File: src/rtl/tick_timer_arbiter.sv
// Round-robin arbiter sharing one prescaled countdown timer among NREQ requesters.
// The owner holds req high for len ticks of PRESCALE clk_in cycles and then receives a done pulse.
module tick_timer_arbiter #(
  parameter int NREQ     = 4,
  parameter int PRESCALE = 100000000,
  parameter int CNT_W    = 16
) (
  input  logic                     clk_in,
  input  logic                     reset,
  input  logic [NREQ-1:0]          req,
  input  logic [NREQ*CNT_W-1:0]    len,
  output logic [NREQ-1:0]          grant,
  output logic [NREQ-1:0]          done,
  output logic                     busy,
  output logic [$clog2(NREQ)-1:0]  cur_id,
  output logic                     tick
);

  localparam int ID_W = $clog2(NREQ);
  localparam int PS_W = $clog2(PRESCALE);

  localparam logic [1:0] IDLE  = 2'd0;
  localparam logic [1:0] LOAD  = 2'd1;
  localparam logic [1:0] COUNT = 2'd2;
  localparam logic [1:0] DONE  = 2'd3;

  localparam logic [PS_W-1:0]  PS_MAX  = PS_W'(PRESCALE - 1);
  localparam logic [NREQ-1:0]  ONE_HOT = NREQ'(1);
  localparam logic [CNT_W-1:0] CNT_ONE = CNT_W'(1);

  logic [1:0]       state;
  logic [PS_W-1:0]  pscnt;
  logic [CNT_W-1:0] remaining;
  logic [ID_W-1:0]  last;

  logic [ID_W-1:0]  winner;
  logic [ID_W-1:0]  cand;
  logic             found;
  int unsigned      idx;
  logic [CNT_W-1:0] win_len;
  logic             owner_req;

  // Search starts just after the previous owner, so the last owner has lowest priority.
  always_comb begin
    winner = '0;
    found  = 1'b0;
    idx    = 0;
    cand   = '0;
    for (int unsigned i = 1; i <= NREQ; i++) begin
      idx  = (32'(last) + i) % NREQ;
      cand = ID_W'(idx);
      if (!found && req[cand]) begin
        winner = cand;
        found  = 1'b1;
      end
    end
  end

  assign win_len   = len[winner*CNT_W +: CNT_W];
  assign owner_req = req[cur_id];
  assign tick      = (state == COUNT) && (pscnt == PS_MAX);

  always_ff @(posedge clk_in or posedge reset) begin
    if (reset) begin
      state     <= IDLE;
      grant     <= '0;
      done      <= '0;
      busy      <= 1'b0;
      cur_id    <= '0;
      pscnt     <= '0;
      remaining <= '0;
      last      <= ID_W'(NREQ - 1);
    end else begin
      done <= '0;
      case (state)
        IDLE: begin
          if (found) begin
            state     <= LOAD;
            grant     <= ONE_HOT << winner;
            cur_id    <= winner;
            remaining <= win_len;
            busy      <= 1'b1;
          end
        end
        LOAD: begin
          if (!owner_req) begin
            state     <= IDLE;
            grant     <= '0;
            busy      <= 1'b0;
            last      <= cur_id;
            remaining <= '0;
          end else if (remaining == '0) begin
            state <= DONE;
            done  <= ONE_HOT << cur_id;
          end else begin
            state <= COUNT;
            pscnt <= '0;
          end
        end
        COUNT: begin
          // Abort takes precedence over a completion tick in the same cycle.
          if (!owner_req) begin
            state     <= IDLE;
            grant     <= '0;
            busy      <= 1'b0;
            last      <= cur_id;
            pscnt     <= '0;
            remaining <= '0;
          end else begin
            pscnt <= (pscnt == PS_MAX) ? '0 : pscnt + 1'b1;
            if (tick) begin
              remaining <= remaining - 1'b1;
              if (remaining == CNT_ONE) begin
                state <= DONE;
                done  <= ONE_HOT << cur_id;
              end
            end
          end
        end
        DONE: begin
          state <= IDLE;
          grant <= '0;
          busy  <= 1'b0;
          last  <= cur_id;
        end
        default: state <= IDLE;
      endcase
    end
  end

endmodule

File: config.mk
export PLATFORM = ihp-sg13g2
export DESIGN_NAME = tick_timer_arbiter
export DESIGN_NICKNAME = d
export VERILOG_FILES = /design/src/rtl/tick_timer_arbiter.sv
export SDC_FILE = /design/constraint.sdc
export NUM_CORES = 1
export LEC_CHECK = 0
export BUFFER_PORTS_ARGS = -buffer_cell sg13g2_buf_2
export CAP_MARGIN = 20
export CORE_MARGIN = 30
export CORE_UTILIZATION = 53
export CTS_BUF_LIST = sg13g2_buf_16
export DETAILED_ROUTE_END_ITERATION = 10
export PLACE_DENSITY = 0.75
export SETUP_SLACK_MARGIN = 0.05
export SYNTH_ARGS = -nofsm -noshare
export SYNTH_HDL_FRONTEND = slang
export SYNTH_SLANG_ARGS = --single-unit
File: constraint.sdc
create_clock -name clk_in -period 4.38 [get_ports clk_in]
set_input_delay 0 -clock clk_in [delete_from_list [all_inputs] [get_ports clk_in]]
set_output_delay 0 -clock clk_in [all_outputs]
set_load 0.005 [all_outputs]
==> impl_metrics.ini, run 1 <==
[floorplan]
die_w_um = 174
ioPinCount = 82
fp.coreArea_mm2 = 0.0124
die_h_um = 174
taps = 0
rows = 29
initial_utilization_pct = 55.1
die-area_mm2 = 0.0301

[logic_synthesis]
synth_compound_gate_area_share_pct = 18.6
yosysWarnings = 1
syn_nets = 519
synth_top_area_cell = dfrbpq_1
yosysMostFrequentCell = o21ai_1
synth_top_area_share_pct = 41.5
ys_types = 30
synth_area_per_cell_um2 = 15.2
synthXorXnorAreaFrac_pct = 0.425
synth_area_mm2 = 0.00684
synth-simple-area-share_pct = 22.8
yosysSeqAreaShare_pct = 41.5
synth_common_cells = o21ai_1, dfrbpq_1, nand2_1, mux2_1, nor2_1
synth_comb_area_leader = simple AND/OR/NAND/NOR gates
synth.area.mux_share_pct = 9.31
synth.area.top_cells = dfrbpq_1, o21ai_1, mux2_1, a221oi_1, nand2_1
ys_seq_elements = 58
synth_ff_type = dfrbpq_1
syn_inst = 449

[grt]
grt.total_usage_pct = 6.61
grt_pass1_wl_um = 23400
grt-ovfl-total = 0
grt_max_degree = 17
antenna_found_initial = 0
first_global_vias = 3609

[clocking]
cts_resized = 0
postCtsSetupBuffers = 0
htreeDepth = 4
cts_buffers = 17
cts_hold_buf = 0
cts_tree = done
clk_pin_slew_ns = 0.02
clock_latency_ns = 0.21
clkSinkCount = 58
clockRootBuffer = buf_16
clockBufferDepth = 2

[setup_path]
rr_worst_depth = 8
crit_family = compound AO/OA/AOI/OAI gates
cpPeakStageDelay_ns = 0.53
worst-path-buf-inv = 2
start_kind = flop
reg2reg_to = remaining[7]
cp.required_ns = 4.47
end_kind = flop
crit_type = reg -> reg
cpMaxStageDelayCell = a221oi_1
worstPathCellList = nand2_1 -> a21o_1 -> a221oi_1 -> buf_1 -> buf_1 -> mux2_1 -> a221oi_1 -> o21ai_1
reg2reg_from = last[1]
cp.arrival_ns = 2.23
r2r_slack_ns = 2.24
cp_max_fo = 8

[timing]
period_minus_slack_ns = 2.14
setup_viol = 0
drv_fanout = 1
hold_viol_final = 0
fin_crit_sh_pct = 49.0
worst_slew_pin_slew_ns = 0.637
relSlewSlack_pct = 74.6
rsz0062_at_grt = false
fin_tns_setup_ns = 0
slew_viol_final = 0
max_freq_mhz = 466
fin_hold_ws_ns = 0.109
skew_ns = 0.00920

[routing]
drc = 0
drt_iter0_drc = 201
ant_nets = 0
post_drt_wl_per_cell_um = 26.8
routed_wl_um = 14900
num_vias = 3563
dr_wl_metal3_um = 6390
wl_metal2_um = 8290
dr.pass1.iters = 4
drt-vias-per-instance = 6.41
dr_wl_metal4_um = 230

[finish]
seq_area_mm2 = 0.00284
multi_input_area_mm2 = 0.00350
antenna_cells = 0
layout-drive-gt1-share_pct = 19.1
fin_util_pct = 66.6
final_cells = 556
fin_area_mm2 = 0.00827
syn_to_final_growth_pct = 21.0
num-nets-final = 622
fill_cells = 605

[flow_run]
maxCapViolCount = 0

[placed_design]
io_buffer_count = 81
dp_hpwl_um = 11600
place_congestion = 0.573
place_inst = 533
post_dp_cell_area_mm2 = 0.00747

[power_and_ir_drop]
leakage_nw = 318
power.density_mw_per_mm2 = 289
peakVddDrop_mv = 4.28

[min_path]
hold_path.class = in -> reg
worstHoldEndpoint = state[0]
min_path_cells = 4
hp-start = req[0]

[outcome]
status = finished, violations left
violations = max-fanout violations
## layout by cell type, fill, tap and decap left out
| cell type | count |
|---|---|
| buf_16 | 17 |
| and3_1 | 1 |
| nand3_1 | 13 |
| dfrbpq_1 | 58 |
| nor3_1 | 22 |
| nand2b_1 | 4 |
| nor2_1 | 33 |
| a221oi_1 | 18 |
| nand3b_1 | 5 |
| o21ai_1 | 83 |
| buf_1 | 39 |
| mux2_1 | 33 |
| or2_1 | 5 |
| and2_2 | 1 |
| nor4_2 | 3 |
| nand2_1 | 36 |
| and2_1 | 15 |
| nor2b_1 | 8 |
| buf_2 | 81 |
| mux4_1 | 1 |
| nand4_1 | 12 |
| a21o_1 | 6 |
| xor2_1 | 2 |
| nor2_2 | 2 |
| and4_1 | 2 |
| a21oi_1 | 20 |
| nor4_1 | 8 |
| inv_1 | 26 |
| nor3_2 | 2 |
## cell families after synthesis
kind of cell / Yosys count
compound gates: 127
xor+xnor: 2
buf+inv: 56
flops: 58
mux: 34
simple gates: 172
## worst register-to-register path, stage by stage, from the launching register on
cell and delay [ns]:
dfrbpq_1 0.25, nand2_1 0.08, a21o_1 0.12, a221oi_1 0.53, buf_1 0.31, buf_1 0.27, mux2_1 0.22, a221oi_1 0.17
o21ai_1 0.07
## layer usage
layer   track usage, %  vias to the layer above  part of all wire (%)
Metal1               -                     1862                     -
Metal2            16.9                     1632                    56
Metal3            10.3                       69                    43
Metal4          0.0145                        0                   1.5
Metal5               0                        -                     0
## stage by stage
| step | worst slack (ns) | total power, W |
|---|---|---|
| finish | 2.24 | 0.00239 |
| global route | 2.05 | 0.00250 |
| CTS | 2.25 | 0.00239 |
| detailed placement | 2.25 | 0.00162 |
| global placement | 2.32 | 0.00160 |
| floorplan | 2.99 | 0.00149 |
## worst max path at each step
stage	startpoint	end	slack, ns	depth (start not counted)
floorplan	last[1]	remaining[0]	2.99	9
CTS	last[1]	remaining[7]	2.25	8
global placement	last[1]	remaining[7]	2.32	8
finish	last[1]	remaining[7]	2.24	8
detailed placement	last[1]	remaining[7]	2.25	8
global route	last[1]	remaining[3]	2.05	8
## cell type report
class	count	area share, %
Sequential cell	58	34.3
Multi-Input combinational cell	335	42.3
Timing Repair Buffer	120	12.3
Clock buffer	17	9.32
Inverter	20	1.32
Clock inverter	6	0.395
## power by group
part | switching, W | internal, W
combinational | 0.000377 | 0.000286
sequential | 0.0000711 | 0.000890
clock | 0.000203 | 0.000562
total | 0.000651 | 0.00174
## registers in the layout (all words and copies together), names as in the netlist
register and flops:
busy 1, cur_id 2, done 4, grant 4
last 2, pscnt 27, remaining 16, state 2
(Power assumes the default switching activity.)
==> run 2: changes to the inputs <==
--- a/config.mk
+++ b/config.mk
@@ -8,7 +8,7 @@
 export BUFFER_PORTS_ARGS = -buffer_cell sg13g2_buf_2
 export CAP_MARGIN = 20
 export CORE_MARGIN = 30
-export CORE_UTILIZATION = 53
+export CORE_UTILIZATION = 51
 export CTS_BUF_LIST = sg13g2_buf_16
 export DETAILED_ROUTE_END_ITERATION = 10
 export PLACE_DENSITY = 0.75
==> constraint.sdc (replaced) <==
create_clock -name clk_in -period 1.8 [get_ports clk_in]
set_input_delay 0 -clock clk_in [delete_from_list [all_inputs] [get_ports clk_in]]
set_output_delay 0 -clock clk_in [all_outputs]
set_load 0.005 [all_outputs]
==> impl_metrics.ini, run 2 (synthesis gave the netlist of run 1 again) <==
[outcome]
status = finished, violations left
violations = max-fanout violations

[setup_path]
cp.arrival_ns = 1.69
cp.required_ns = 1.87
start_kind = flop
end_kind = flop
crit_type = reg -> reg
cp_max_fo = 7

[floorplan]
die_w_um = 176
rows = 30
die-area_mm2 = 0.0309
fp.coreArea_mm2 = 0.0131
initial_utilization_pct = 52.3
taps = 0
die_h_um = 176
ioPinCount = 82

[grt]
grt-ovfl-total = 0
antenna_found_initial = 0
grt_pass1_wl_um = 23600
first_global_vias = 3766
grt_max_degree = 17
grt.total_usage_pct = 6.67

[finish]
final_cell_mix = buf_2, o21ai_1, dfrbpq_1
largest-register = pscnt
antenna_cells = 0
layout_commonest_cell = buf_2
largest_register_ffs = 27
num-nets-final = 636
syn_to_final_growth_pct = 23.2
fill_cells = 661
fin_util_pct = 64.5
reg_top3 = pscnt (27), remaining (16)
layout-drive-gt1-share_pct = 20.5

[min_path]
hold_path.class = in -> reg

[timing]
setup_viol = 0
fin_crit_sh_pct = 89.7
drv_fanout = 1
period_minus_slack_ns = 1.61
max_freq_mhz = 619
rsz0062_at_grt = false
fin_tns_setup_ns = 0
relSlewSlack_pct = 82.0
slew_viol_final = 0
hold_viol_final = 0
skew_ns = 0.00587
fin_hold_ws_ns = 0.118
worst_slew_pin_slew_ns = 0.452

[routing]
dr_wl_metal4_um = 490
drc = 0
drt_iter0_drc = 142
post_drt_wl_per_cell_um = 26.5
num_vias = 3589
routed_wl_um = 15100
dr.pass1.iters = 4
dr_wl_metal3_um = 6790
wl_metal2_um = 7850
ant_nets = 0
drt-vias-per-instance = 6.30

[power_and_ir_drop]
leakage_nw = 348
power.density_mw_per_mm2 = 703
peakVddDrop_mv = 8.21

[clocking]
clockRootBuffer = buf_16
cts_tree = done
clk_pin_slew_ns = 0.02
cts_hold_buf = 0
cts_buffers = 17
clock_latency_ns = 0.21
htreeDepth = 4
clkSinkCount = 58
clockBufferDepth = 2
postCtsSetupBuffers = 0
cts_resized = 0

[placed_design]
io_buffer_count = 81
dp_hpwl_um = 12000
place_congestion = 0.584

[flow_run]
maxCapViolCount = 0
## run 2: cell types whose count changed in the layout (fill, tap and decap cells not counted)
cell	before	now
buf_2	81	89
buf_1	39	42
buf_8	0	2
buf_4	0	1
## run 2: cell type report
| type | count | area, um2 | share of cell area (%) |
|---|---|---|---|
| clock buffers | 17 | 771 | 9.15 |
| clock inverters | 6 | 32.7 | 0.388 |
| inverters | 20 | 109 | 1.29 |
| multi-input cells | 335 | 3500 | 41.5 |
| flip-flops and latches | 58 | 2840 | 33.7 |
| repair buffers | 134 | 1170 | 13.9 |
## run 2: worst paths after layout
path,slack [ns],to,from,cells past startpoint
setup / recovery,0.19,pscnt[19],remaining[2],7
setup reg to reg,0.19,pscnt[19],remaining[2],7
hold reg to reg,0.28,grant[3],grant[3],2
hold / removal,0.12,state[0],req[0],4
max in group asynchronous,1.12,remaining[8],reset,4
min in group asynchronous,0.16,pscnt[13],reset,2
## run 2: critical path, stage by stage (launching register included)
cell      delay [ns]
dfrbpq_1        0.20
nor4_1          0.23
nand3_1         0.17
or2_1           0.16
a21oi_1         0.37
buf_1           0.20
o21ai_1         0.09
o21ai_1         0.05
## run 2: power breakdown
part           internal, W  total [W]  switching, W
Combinational     0.000787    0.00173      0.000938
Sequential         0.00217    0.00234      0.000174
Clock              0.00137    0.00186      0.000487
Total              0.00432    0.00592       0.00160
## run 2: per-stage QoR
stage	area [um2]	total power [W]	std cells	worst slack, ns
finish	8430	0.00592	570	0.186
global route	8430	0.00621	570	0.0969
CTS	8420	0.00593	570	0.165
detailed placement	7620	0.00406	547	0.183
global placement	7620	0.00401	547	0.241
floorplan	6840	0.00363	449	0.411
## run 2: layer usage
metal	track usage (%)	vias up	part of all wire (%)
Metal5	0	-	0
Metal4	0	0	3.2
Metal3	10.8	70	45
Metal2	16.5	1626	52
Metal1	-	1893	-
==> run 3: changes to the inputs <==
--- a/config.mk
+++ b/config.mk
@@ -11,7 +11,7 @@
 export CORE_UTILIZATION = 51
 export CTS_BUF_LIST = sg13g2_buf_16
 export DETAILED_ROUTE_END_ITERATION = 10
-export PLACE_DENSITY = 0.75
+export PLACE_DENSITY = 0.78
 export SETUP_SLACK_MARGIN = 0.05
 export SYNTH_ARGS = -nofsm -noshare
 export SYNTH_HDL_FRONTEND = slang
==> impl_metrics.ini, run 3 (synthesis gave the netlist of run 1 again) <==
[outcome]
status = finished, violations left
violations = max-fanout violations

[clocking]
clockBufferDepth = 2
clk_pin_slew_ns = 0.02
cts_tree = done
clkSinkCount = 58
htreeDepth = 4
clockRootBuffer = buf_16
cts_buffers = 17
clock_latency_ns = 0.22

[floorplan]
ioPinCount = 82
die_h_um = 176
die-area_mm2 = 0.0309
rows = 30
die_w_um = 176
taps = 0
fp.coreArea_mm2 = 0.0131
initial_utilization_pct = 52.3

[min_path]
hold_path.class = in -> async

[timing]
period_minus_slack_ns = 1.60
slew_viol_final = 0
setup_viol = 0
relSlewSlack_pct = 85.2
worst_slew_pin_slew_ns = 0.371
max_freq_mhz = 626
fin_hold_ws_ns = 0.0809
fin_tns_setup_ns = 0
skew_ns = 0.0171
rsz0062_at_grt = false
hold_viol_final = 0
fin_crit_sh_pct = 88.7
drv_fanout = 1

[finish]
fill_cells = 637
multi_input_area_mm2 = 0.00350
layout-drive-gt1-share_pct = 20.2
largest_register_ffs = 27
final_cell_mix = buf_2, o21ai_1, dfrbpq_1
layout_commonest_cell = buf_2
largest-register = pscnt
syn_to_final_growth_pct = 22.8
num-nets-final = 634
fin_util_pct = 64.3
reg_top3 = pscnt (27), remaining (16)
antenna_cells = 0
seq_area_mm2 = 0.00284

[setup_path]
cp.arrival_ns = 1.68
rr_worst_depth = 7
r2r_slack_ns = 0.20
crit_type = reg -> reg
start_kind = flop
cp.required_ns = 1.88
end_kind = flop
cp_max_fo = 8

[flow_run]
maxCapViolCount = 0

[grt]
grt-ovfl-total = 0
first_global_vias = 3714
grt_max_degree = 17
grt.total_usage_pct = 6.63
antenna_found_initial = 0
grt_pass1_wl_um = 23800

[routing]
drt_iter0_drc = 224
num_vias = 3683
routed_wl_um = 15200
dr_wl_metal4_um = 409
dr_wl_metal3_um = 6710
dr.pass1.iters = 4
ant_nets = 0
drc = 0
wl_metal2_um = 8050
drt-vias-per-instance = 6.48
post_drt_wl_per_cell_um = 26.7

[power_and_ir_drop]
power.density_mw_per_mm2 = 704
fin_total_pwr_w = 0.00591
leakage_nw = 352
peakVddDrop_mv = 7.46

[placed_design]
place_congestion = 0.586
io_buffer_count = 81
dp_hpwl_um = 12000
run 3: metrics by stage:
step	cell area, um2	setup WS [ns]	instances
finish	8400	0.204	568
global route	8400	0.0608	568
CTS	8370	0.139	565
detailed placement	7560	0.190	542
global placement	7560	0.255	542
floorplan	6840	0.411	449
run 3: per-layer routing:
layer	track usage, %	part of all wire, %
Metal2	16.3	53
Metal3	10.8	44
Metal4	0.0719	2.7
Metal5	0	0.026
run 3: worst paths after layout:
kind                                 from           end
worst max register to register  cur_id[1]     pscnt[12]
max in group asynchronous           reset  remaining[2]
worst max-delay path            cur_id[1]     pscnt[12]
worst min-delay path                reset       done[0]
worst min register to register   grant[3]      grant[3]
min in group clk_in                req[0]      state[0]
run 3: final cells by class:
class	count	area share, %
inverter	20	1.30
timing repair buffer	132	13.6
sequential	58	33.8
clock buffer	17	9.18
clock inverter	6	0.389
multi-input combinational	335	41.7
run 3: critical path, stage by stage (launching register included):
cell      delay [ns]
dfrbpq_1        0.22
mux4_1          0.32
buf_1           0.13
and2_1          0.17
buf_1           0.21
buf_1           0.21
nand3_1         0.11
o21ai_1         0.09
run 3: power breakdown:
part / internal [W] / switching, W
clock network: 0.00137 / 0.000486
logic: 0.000762 / 0.000934
registers: 0.00217 / 0.000192
total: 0.00430 / 0.00161
run 3: what timing repair did:
item / CTS / global route
endpoints found under the hold margin: 0 / 0
hold buffers: 0 / 0
setup buffers: 0 / 3
resized for setup: 0 / 2
endpoints found under the setup margin: 0 / 12
